===== src/rtl/sudoku_pkg.sv =====
// Shared types and helpers for the Sudoku result checker: grid geometry,
// cell/grid types, error codes, FSM states and box-coordinate helpers.
package sudoku_pkg;

    localparam int N      = 9;
    localparam int BOX    = 3;
    localparam int CELL_W = 4;

    localparam logic [3:0] LAST_UNIT = 4'(N - 1);

    typedef logic [CELL_W-1:0] cell_t;
    typedef cell_t grid_t [N][N];

    typedef enum logic [2:0] {
        ERR_NONE  = 3'd0,
        ERR_CLUE  = 3'd1,
        ERR_RANGE = 3'd2,
        ERR_ROW   = 3'd3,
        ERR_COL   = 3'd4,
        ERR_BOX   = 3'd5
    } err_code_e;

    typedef enum logic [2:0] {
        ST_IDLE,
        ST_CLUES,
        ST_ROWS,
        ST_COLS,
        ST_BOXES,
        ST_DONE
    } chk_state_e;

    // Box b, cell j (row-major inside the box) -> grid row / column.
    function automatic logic [3:0] box_row(input logic [3:0] b, input logic [3:0] j);
        return 4'((b / 4'd3) * 4'd3 + j / 4'd3);
    endfunction

    function automatic logic [3:0] box_col(input logic [3:0] b, input logic [3:0] j);
        return 4'((b % 4'd3) * 4'd3 + j % 4'd3);
    endfunction

    function automatic chk_state_e next_phase(input chk_state_e s);
        case (s)
            ST_CLUES: return ST_ROWS;
            ST_ROWS:  return ST_COLS;
            ST_COLS:  return ST_BOXES;
            default:  return ST_DONE;
        endcase
    endfunction

endpackage


===== src/rtl/sudoku_unit_check.sv =====
// Combinational check of one 9-cell unit (row, column or box): optional
// range check plus duplicate detection via a one-hot seen-mask prefix chain.
module sudoku_unit_check
    import sudoku_pkg::*;
#(
    parameter int CELL_W = 4
) (
    input  logic [CELL_W-1:0] cells [N],
    input  logic              range_en,
    output logic              range_err,
    output logic              dup_err,
    output logic [3:0]        first_bad_idx
);

    localparam int VALS = 1 << CELL_W;

    logic [VALS-1:0] seen [N+1];
    logic [N-1:0]    range_hit;
    logic [N-1:0]    dup_hit;

    // seen[i] holds every digit present in cells[0..i-1].
    always_comb begin
        seen[0] = '0;
        for (int i = 0; i < N; i++) begin
            range_hit[i] = range_en &&
                           ((cells[i] == '0) || (cells[i] > CELL_W'(N)));
            dup_hit[i]   = seen[i][cells[i]];
            seen[i+1]    = seen[i] | (VALS'(1) << cells[i]);
        end
    end

    // NOTE: every output gets a default before the conditional logic, so no
    // path leaves a variable unassigned and no latch is inferred.
    always_comb begin
        range_err     = |range_hit;
        dup_err       = |dup_hit;
        first_bad_idx = '0;
        if (range_err) begin
            for (int i = N - 1; i >= 0; i--) begin
                if (range_hit[i]) first_bad_idx = 4'(i);
            end
        end else begin
            for (int i = N - 1; i >= 0; i--) begin
                if (dup_hit[i]) first_bad_idx = 4'(i);
            end
        end
    end

endmodule


===== config.mk =====
export PLATFORM = asap7
export DESIGN_NAME = sudoku_unit_check
export DESIGN_NICKNAME = d
export VERILOG_FILES = /design/src/rtl/sudoku_pkg.sv /design/src/rtl/sudoku_unit_check.sv
export SDC_FILE = /design/constraint.sdc
export NUM_CORES = 1
export LEC_CHECK = 0
export ABC_AREA = 1
export BUFFER_PORTS_ARGS = -buffer_cell BUFx2_ASAP7_75t_R
export CAP_MARGIN = 30
export CORE_UTILIZATION = 57
export CORNER = BC
export DETAILED_ROUTE_END_ITERATION = 12
export PLACE_DENSITY = 0.91
export REMOVE_ABC_BUFFERS = 1
export SLEW_MARGIN = 20
export SYNTH_ARGS = -nofsm -noshare
export SYNTH_HDL_FRONTEND = slang
export SYNTH_SLANG_ARGS = --single-unit

===== constraint.sdc =====
# times in ps, capacitances in fF
create_clock -name vclk -period 225
set_clock_uncertainty 20 [all_clocks]
set_input_delay 22.5 -clock vclk [all_inputs]
set_output_delay 22.5 -clock vclk [all_outputs]
set_load 5 [all_outputs]

Word-level counts from Yosys, hierarchy flattened
Memory sizes are Yosys's and may differ from the RTL's.
Index checks and enable logic that the tools add are counted.
{"block": "op_classes", "order_cmp": 18, "n_shift": 8, "mux": 36, "bitwise_logic": 7, "n_reduce_logical": 29}
{"op": "left shift 1 x 4 -> 16 bit, first input constant", "n": 8}
{"op": "bitwise OR 16 bit", "n": 7}
{"op": "2-to-1 mux 4 bit", "n": 19}
{"op": "less-than comparator 4 x 5 -> 1 bit, second input constant", "n": 9}
{"op": "greater-than comparator 4 bit, second input constant", "n": 9}
{"op": "logical NOT 4 bit", "n": 9}
{"op": "binary-select mux 1 bit (select 4 bit)", "n": 8}
{"op": "OR reduction 9 bit", "n": 2}
{"op": "logical AND 1 bit", "n": 9}
{"op": "logical OR 1 bit", "n": 9}
{"op": "2-to-1 mux 1 bit", "n": 9}
{"block": "totals", "ff_bits": 0, "mem_bits_ro": 16, "inputBits": 37, "output_inout_bits": 6, "word_cells": 99, "n_memories": 1}
{"name": "(name not given)", "words": 16, "word_bits": 1, "read_ports": 1, "rd_clocked_by_memory_dff": 0, "wr": 0, "line_no": "sudoku_unit_check.sv:27", "text": "dup_hit[i] = seen[i][cells[i]];"}

Longest topological paths before layout
Gate-level depths: netlist of the first run.
{"block": "logic_depth", "depth_word": 20, "ltp_mapped": 17, "ltp_nobuf": 16}

Least setup slack after synthesis of the first run
Ideal clock, no wire load.
{"block": "synth_timing", "path_type": "input-to-output", "start": "in cells[9] in the netlist's numbering", "end": "out first_bad_idx[1]", "arrival_ps": 226.8, "t_required_ps": 182.5, "path_slack_ps": -44.3, "path_stages": 13, "n_path_buf": 1, "cell_sequence": "BUFx3 -> NOR2x2 -> AND3x1 -> INVx1 -> OA21x2 -> AO21x1 -> AND3x1 -> NAND2x1 -> NOR2x1 -> INVx2 -> NOR2x1 -> INVx1 -> OAI21x1"}
{"element": "from (decl)", "line_no": "sudoku_unit_check.sv:8", "text": "input logic [CELL_W-1:0] cells [N],"}
{"element": "greater-than comparator 4 bit / logical NOT 4 bit (equally long branches)", "line_no": "sudoku_unit_check.sv:26", "text": "((cells[i] == '0) || (cells[i] > CELL_W'(N)));"}
{"element": "logical OR 1 bit (*)", "line_no": "sudoku_unit_check.sv:26"}
{"element": "logical AND 1 bit (*)", "line_no": "sudoku_unit_check.sv:25", "text": "range_hit[i] = range_en &&"}
{"element": "OR reduction 9 bit (*)", "line_no": "sudoku_unit_check.sv:35", "text": "range_err = |range_hit;"}
{"element": "net range_err", "line_no": "sudoku_unit_check.sv:10", "text": "output logic range_err,"}
{"element": "2-to-1 mux 4 bit (*)", "line_no": "sudoku_unit_check.sv:38", "text": "if (range_err) begin"}
{"element": "to (decl)", "line_no": "sudoku_unit_check.sv:12", "text": "output logic [3:0] first_bad_idx"}
The timed path passes the listed nets; every way through them passes the cells marked *. The select of a mux whose other input is x is not followed.

Final worst setup path of the first run
{"block": "layout_timing", "start": "in cells[28] in the netlist's numbering", "end": "out first_bad_idx[3]"}
{"block": "layout_via", "elab_chain_len": 20}
{"element": "left shift 1 x 4 -> 16 bit", "line_no": "sudoku_unit_check.sv:28", "text": "seen[i+1] = seen[i] | (VALS'(1) << cells[i]);"}
{"element": "bitwise OR 16 bit (7 in series)", "line_no": "sudoku_unit_check.sv:28"}
{"element": "binary-select mux 1 bit (select 4 bit)", "line_no": "sudoku_unit_check.sv:27"}
{"element": "2-to-1 mux 1 bit (not written as such)", "line_no": "sudoku_unit_check.sv:27"}
{"element": "2-to-1 mux 4 bit (9 in series)", "line_no": "sudoku_unit_check.sv:44", "text": "if (dup_hit[i]) first_bad_idx = 4'(i);"}
{"element": "2-to-1 mux 4 bit (*)", "line_no": "sudoku_unit_check.sv:38"}
Every way passes the cells marked *; elsewhere a longest branch is shown, timed or not. The select of a mux whose other input is x is not followed.

==> flow_metrics.env, run 1 <==
export IMPL_min_delay_path_class="primary input to primary output"
export IMPL_rsz0062_at_grt="yes"
export IMPL_setup_viol=6
export IMPL_fillCellCount=420
export IMPL_coreArea_um2=111
export IMPL_synth_cell_type_count=43
export IMPL_mostFrequentLayoutCell="BUFx3"
export IMPL_synth_area_top_cells="AND3x1, NOR2x1, NAND2x1"
export IMPL_power_leakage_nw=62.1
export IMPL_power_density_nw_per_um2=6840
export IMPL_fin_crit_sh_pct=139
export IMPL_clockPowerShare_pct=0
export IMPL_first_pass_iters=4
export IMPL_hpwl_um=1600
export IMPL_switching_share_pct=56.3
export IMPL_status="complete, but fails checks"
export IMPL_seq_power_share_pct=0
export IMPL_worstPathArrival_ps=270
export IMPL_path_cells="BUFx6f, INVx8, NAND2x2, NOR3x2, NOR2x2, NAND3x2, INVx1, AND2x2, OR4x1, NAND2x1, NAND2x1, OAI21x1, NOR3x2, NAND3x1, AOI21x1, BUFx3"
export IMPL_synth_warnings=1
export IMPL_post_route_drc_count=0
export IMPL_synthesis_instances=610
export IMPL_synthesis_area_um2=64.5
export IMPL_rows=39
export IMPL_startpoint_type="primary input"
export IMPL_crit_path_top_delay_cell="OR4x1"
export IMPL_grtUsageTotal_pct=16.5
export IMPL_layout_setup_ws_ps=-87.5
export IMPL_stdcell_count=869
export IMPL_grt_max_degree=16
export IMPL_grt_pass1_vias=6408
export IMPL_post_route_min_period_ps=313
export IMPL_most_common_layout_cells="BUFx3, AND3x1, NOR2x1"
export IMPL_post_place_ws_ps=-87.8
export IMPL_grt_pass1_wl_um=3390
export IMPL_ant_nets=0
export IMPL_yosysTopAreaCell="AND3x1"
export IMPL_floorplan_initialDensity_pct=57.9
export IMPL_grt_ovfl_total=0
export IMPL_routedWlPerCell_um=2.83
export IMPL_slew_headroom_pct=86.6
export IMPL_syn_avg_cell_area_um2=0.106
export IMPL_slowest_delay_ps=27
export IMPL_cp_depth=16
export IMPL_io_buffers=43
export IMPL_fin_nets=830
export IMPL_drv_cap=0
export IMPL_dp_cells=836
export IMPL_yosysSeqAreaShare_pct=0
export IMPL_p_int_uw=263
export IMPL_drive_gt1_share_pct=45.3
export IMPL_worstPathRequired_ps=183
export IMPL_die_height_um=12.6
export IMPL_hold_viol=0
export IMPL_worst_pin_slew_ps=42.8
export IMPL_cp_max_fo=6
export IMPL_place_congestion=0.615
export IMPL_via_per_inst=8.24
export IMPL_dr_first_iter_drc_count=146
export IMPL_hold_ws_ps=87.9
export IMPL_drv_slew=0
export IMPL_register_area_um2=0
export IMPL_seq_cell_count=0
export IMPL_die_w_um=12.6
export IMPL_diodes=0
export IMPL_failed_checks="setup timing"
export IMPL_p_comb_share_pct=100.0
export IMPL_dieArea_um2=160
export IMPL_via_count=7161
export IMPL_path_class="primary input to primary output"
export IMPL_worstHoldPathCells=5
export IMPL_clkbuf_count=0
export IMPL_crit_family="simple AND/OR/NAND/NOR gates"
export IMPL_ir_drop_uv=3160
export IMPL_critPathCaptureType="primary output"
export IMPL_area_growth_pct=36.5
export IMPL_cp_buffers_inverters=4
export IMPL_clock_fmax_mhz=3200
export IMPL_drt_wl_total_um=2460
export IMPL_synth_top_cell_area_share_pct=10.6
export IMPL_power_uw=602
export IMPL_switchingPower_uw=339
export IMPL_pin_count=43
## cells by family (layout without fill, tap and decap cells)
logic type,after synthesis,after routing,share of synthesized area (%)
and+or+nand+nor,384,384,67.2
AOI/OAI and AO/OA,114,114,20.4
buffers and inverters,112,293,12.4
## Yosys cell counts (4+ instances only)
cell     instances
NOR3x1          16
NOR2x1          77
BUFx2           10
AND2x2          18
NOR3x2           6
BUFx6f           9
OA21x2          10
NAND2x1         57
INVx2           11
OR4x1           40
BUFx3            7
AND4x1           6
AOI22x1          4
AO21x1          21
NAND3x1         31
NOR2x2          21
NAND2x2         11
OAI21x1         22
NAND3x2         12
AOI21x1         42
OR2x2            5
AND3x1          78
INVx1           60
## metal layers
| metal | vias to the layer above | wire length [um] | global-route usage [%] |
|---|---|---|---|
| M1 | 2434 | - | - |
| M2 | 3758 | 649 | 31.8 |
| M3 | 792 | 1310 | 38.1 |
| M4 | 167 | 279 | 2.07 |
| M5 | 6 | 198 | 7.11 |
| M6 | 4 | 3 | 0.0773 |
| M7 | - | 11 | 0.391 |
## timing repair
action	in CTS	in global routing
setup endpoints to repair	6	6
cloned	4	0
gates resized for setup	104	18
setup buffers	21	9
hold buffers	0	0
pin swaps	67	43
hold endpoints to repair	0	0
## worst paths after layout
check	start	end	slack, ps
setup / recovery	cells[28]	first_bad_idx[3]	-88
hold / removal	cells[3]	first_bad_idx[3]	88
## through the flow
step	util, %	cell area, um^2	TNS, ps
2_1_floorplan	-	60.6	-206
3_3_place_gp	70.9	79.1	-451
3_5_place_dp	70.9	79.1	-464
4_1_cts	76.9	85.7	-371
5_1_grt	79.0	88.1	-480
6_report	79.0	88.1	-442
## layout make-up
cell class | count | area (um^2) | area share (%)
multi-input combinational | 498 | 59.4 | 67.4
timing repair inverter | 2 | 0.102 | 0.116
timing repair buffer | 212 | 21.9 | 24.9
tap | 78 | 2.27 | 2.58
inverter | 79 | 4.37 | 4.97
## worst min-delay path, delay by kind of cell
kind | cells | cell delay [ps]
buffers and inverters | 3 | 36
AO/OA/AOI/OAI | 2 | 26
## power by group through the flow
stage                     clock network (mW)  logic [mW]  registers (mW)
final                                      0       0.602               0
after global routing                       0       0.612               0
after floorplan                            0       0.324               0
after CTS                                  0       0.560               0
after detailed placement                   0       0.509               0
after global placement                     0       0.497               0
(Power assumes the default switching activity.)
==> run 2: changes to the inputs <==
CORE_MARGIN = 1.5   (was default)
==> flow_metrics.env, run 2 (synthesis gave the netlist of run 1 again) <==
export IMPL_fillCellCount=427
export IMPL_m2_length_um=623
export IMPL_drive_gt1_share_pct=41.7
export IMPL_min_delay_path_class="primary input to primary output"
export IMPL_critPathCaptureType="primary output"
export IMPL_seq_cell_count=0
export IMPL_grt_ovfl_total=0
export IMPL_ant_nets=0
export IMPL_dieArea_um2=186
export IMPL_coreArea_um2=109
export IMPL_fin_crit_sh_pct=139
export IMPL_via_count=6612
export IMPL_layout_setup_ws_ps=-87.9
export IMPL_crit_path_top_delay_cell="NOR3x1"
export IMPL_diodes=0
export IMPL_post_place_ws_ps=-92.6
export IMPL_worstHoldPathCells=5
export IMPL_clkbuf_count=0
export IMPL_min_to="first_bad_idx[3]"
export IMPL_die_w_um=13.6
export IMPL_power_density_nw_per_um2=6700
export IMPL_rows=38
export IMPL_startpoint_type="primary input"
export IMPL_drv_cap=0
export IMPL_clock_fmax_mhz=3200
export IMPL_routedWlPerCell_um=2.38
export IMPL_worst_pin_slew_ps=49.8
export IMPL_cp_max_fo=4
export IMPL_ir_drop_uv=3310
export IMPL_mostFrequentLayoutCell="BUFx3"
export IMPL_post_route_drc_count=0
export IMPL_die_height_um=13.6
export IMPL_grt_max_degree=16
export IMPL_fin_nets=821
export IMPL_dr_first_iter_drc_count=118
export IMPL_status="complete, but fails checks"
export IMPL_via_per_inst=7.71
export IMPL_worstPathArrival_ps=270
export IMPL_place_congestion=0.624
export IMPL_grt_pass1_wl_um=3110
export IMPL_path_class="primary input to primary output"
export IMPL_setup_viol=6
export IMPL_holdBufCountCts=0
export IMPL_drv_slew=0
export IMPL_power_leakage_nw=59.0
export IMPL_floorplan_initialDensity_pct=59.4
export IMPL_worstPathRequired_ps=183
export IMPL_first_pass_iters=4
export IMPL_hp_start="cells[3]"
export IMPL_slowest_delay_ps=20
export IMPL_grt_pass1_vias=6063
export IMPL_grtUsageTotal_pct=12.8
export IMPL_drt_wl_total_um=2040
export IMPL_io_buffers=43
export IMPL_area_growth_pct=30.8
export IMPL_slew_headroom_pct=84.4
export IMPL_pin_count=43
export IMPL_multi_input_area_um2=57.5
export IMPL_path_cells="BUFx12f, BUFx12f, BUFx3, NAND3x2, NOR2x1, NOR2x1, NAND3x1, NOR3x1, NAND2x1, NAND2x1, NOR2x1, AOI21x1, NAND2x2, NAND2x2, INVx3, NOR3x2, NAND3x1, AOI21x1, BUFx3"
export IMPL_failed_checks="setup timing"
export IMPL_setup_tns_ps=-470
export IMPL_utilization_pct=77.8
export IMPL_cpMostUsedCell="NOR2x1"
export IMPL_power_uw=565
export IMPL_rsz0062_at_grt="yes"
export IMPL_hpwl_um=1600
export IMPL_m4_length_um=235
export IMPL_register_area_um2=0
export IMPL_most_common_layout_cells="BUFx3, AND3x1, NOR2x1"
export IMPL_hold_viol=0
export IMPL_wl_m3_um=1080
export IMPL_post_route_min_period_ps=313
==> run 2: through the flow <==
| step | std cells | hold slack, ps | cell area, um^2 |
|---|---|---|---|
| after CTS | 848 | 86.9 | 82.6 |
| final | 858 | 88.8 | 84.4 |
| after detailed placement | 833 | 89.4 | 79.1 |
| after floorplan | 577 | 62.2 | 60.6 |
| after global routing | 858 | 90.6 | 84.4 |
| after global placement | 833 | 88.9 | 79.1 |
==> run 2: worst max path at each step <==
stage | start | to | slack [ps] | depth (start not counted)
floorplan | cells[22] | first_bad_idx[3] | -46 | 14
global placement | cells[31] | first_bad_idx[3] | -85 | 16
detailed placement | cells[33] | first_bad_idx[3] | -93 | 16
CTS | cells[28] | first_bad_idx[3] | -85 | 17
global route | cells[28] | first_bad_idx[3] | -98 | 19
finish | cells[28] | first_bad_idx[3] | -88 | 19
==> run 2: per-layer routing <==
metal | global-route usage (%) | vias to the layer above
M6 | 0 | 2
M7 | 0 | -
M2 | 27.0 | 3466
M4 | 2.21 | 109
M3 | 28.5 | 610
M5 | 3.54 | 2
M1 | - | 2423
==> run 2: what timing repair did <==
item | in CTS | in global routing
pin swaps | 51 | 21
gates resized for setup | 51 | 18
endpoints found under the setup margin | 6 | 6
setup buffers | 15 | 10
==> run 2: layout make-up <==
class | instances | area share [%]
inverters | 79 | 4.94
multi-input cells | 498 | 68.2
repair buffers | 205 | 24.3
well taps | 76 | 2.62
==> run 2: critical path, delay by kind of cell <==
kind | cells | cell delay (ps)
and+or+nand+nor | 12 | 158
buffers and inverters | 5 | 64
AOI/OAI and AO/OA | 2 | 19
==> run 2: report_power, final <==
part	switching, mW	leakage (nW)	internal (mW)	total (mW)
logic	0.317	59.0	0.248	0.565
clock network	0	0	0	0
registers	0	0	0	0
==> run 3: changes to the inputs <==
TNS_END_PERCENT = 50   (was default)
==> flow_metrics.env, run 3 (synthesis gave the netlist of run 1 again) <==
export IMPL_worst_pin_slew_ps=62.1
export IMPL_area_growth_pct=29.1
export IMPL_pin_count=43
export IMPL_startpoint_type="primary input"
export IMPL_hold_ws_ps=87.5
export IMPL_floorplan_initialDensity_pct=59.4
export IMPL_critPathCaptureType="primary output"
export IMPL_hp_start="cells[3]"
export IMPL_place_congestion=0.624
export IMPL_grt_max_degree=16
export IMPL_drt_wl_total_um=2140
export IMPL_cp_max_fo=4
export IMPL_dpl_cell_area_um2=79.1
export IMPL_seq_cell_count=0
export IMPL_drv_cap=0
export IMPL_min_to="first_bad_idx[3]"
export IMPL_diodes=0
export IMPL_min_delay_path_class="primary input to primary output"
export IMPL_slew_headroom_pct=80.6
export IMPL_setup_viol=6
export IMPL_mostFrequentLayoutCell="BUFx3"
export IMPL_crit_family="simple AND/OR/NAND/NOR gates"
export IMPL_power_density_nw_per_um2=6730
export IMPL_rows=38
export IMPL_first_pass_iters=6
export IMPL_grt_ovfl_total=0
export IMPL_path_cells="BUFx12f, BUFx12f, BUFx6f, NAND3x2, NOR2x1, NOR2x1, NAND3x1, NOR3x1, BUFx3, AOI21x1, NOR2x1, AOI21x1, OAI21x1, NAND2x2, NOR3x2, BUFx6f, NAND3x1, BUFx3"
export IMPL_setup_tns_ps=-491
export IMPL_post_route_min_period_ps=321
export IMPL_grt_pass1_wl_um=3200
export IMPL_clock_fmax_mhz=3110
export IMPL_slowest_delay_ps=24
export IMPL_worstPathArrival_ps=279
export IMPL_cpMostUsedCell="NOR2x1"
export IMPL_utilization_pct=76.7
export IMPL_rsz0062_at_grt="yes"
export IMPL_coreArea_um2=109
export IMPL_hpwl_um=1600
export IMPL_layout_setup_ws_ps=-96.3
export IMPL_routedWlPerCell_um=2.50
export IMPL_fin_crit_sh_pct=143
export IMPL_via_per_inst=8.01
export IMPL_dieArea_um2=186
export IMPL_die_height_um=13.6
export IMPL_cp_buffers_inverters=6
export IMPL_register_area_um2=0
export IMPL_design_area_um2=83.3
export IMPL_status="complete, but fails checks"
export IMPL_failed_checks="setup timing"
export IMPL_worstPathRequired_ps=183
export IMPL_crit_path_top_delay_cell="NAND3x1"
export IMPL_most_common_layout_cells="BUFx3, AND3x1, NOR2x1"
export IMPL_drive_gt1_share_pct=40.8
export IMPL_dr_first_iter_drc_count=203
export IMPL_grt_pass1_vias=6147
export IMPL_grtUsageTotal_pct=13.4
export IMPL_power_leakage_nw=57.5
export IMPL_fin_nets=819
export IMPL_ir_drop_uv=3230
export IMPL_hold_viol=0
export IMPL_post_route_drc_count=0
export IMPL_io_buffers=43
export IMPL_via_count=6854
export IMPL_clkbuf_count=0
export IMPL_die_w_um=13.6
export IMPL_path_class="primary input to primary output"
export IMPL_drv_slew=0
export IMPL_worstHoldPathCells=5
export IMPL_ant_nets=0
run 3: cell count changes in the layout (fill, tap and decap cells not counted), sizes merged:
cell / delta
BUF: -2
run 3: report_power, final:
group	switching (mW)	internal, mW
clock	0	0
sequential	0	0
combinational	0.318	0.243
total	0.318	0.243
run 3: routing by layer:
| metal | vias to the layer above | routed length [um] | global-route usage, % |
|---|---|---|---|
| M5 | 2 | 122 | 4.03 |
| M1 | 2421 | - | - |
| M7 | - | 0 | 0.0631 |
| M4 | 140 | 267 | 1.82 |
| M6 | 2 | 2 | 0.170 |
| M3 | 756 | 1130 | 30.3 |
| M2 | 3533 | 615 | 27.7 |
run 3: worst max path at each step:
stage	startpoint	end	slack (ps)	cells after the start
after detailed placement	cells[33]	first_bad_idx[3]	-93	16
after global placement	cells[31]	first_bad_idx[3]	-85	16
after CTS	cells[28]	first_bad_idx[3]	-85	17
final	cells[28]	dup_err	-96	18
after floorplan	cells[22]	first_bad_idx[3]	-46	14
after global routing	cells[28]	dup_err	-103	18
run 3: final cells by class:
type / instances / area, um^2
inverter: 79 / 4.14
fill: 420 / 25.3
timing repair buffer: 203 / 19.6
tap: 76 / 2.22
multi-input combinational: 498 / 57.3
run 3: timing repair:
item                       CTS  global route
resized for setup           40             5
hold buffers                 0             0
setup endpoints to repair    6             6
setup buffers               14             9
pin swaps                   41            21
run 3: stage by stage:
| step | power [mW] | setup WS (ps) | instances |
|---|---|---|---|
| final | 0.561 | -96.3 | 856 |
| after global routing | 0.573 | -103 | 856 |
| after CTS | 0.535 | -85.2 | 847 |
| after detailed placement | 0.509 | -92.6 | 833 |
| after global placement | 0.495 | -85.0 | 833 |
| after floorplan | 0.324 | -46.2 | 577 |
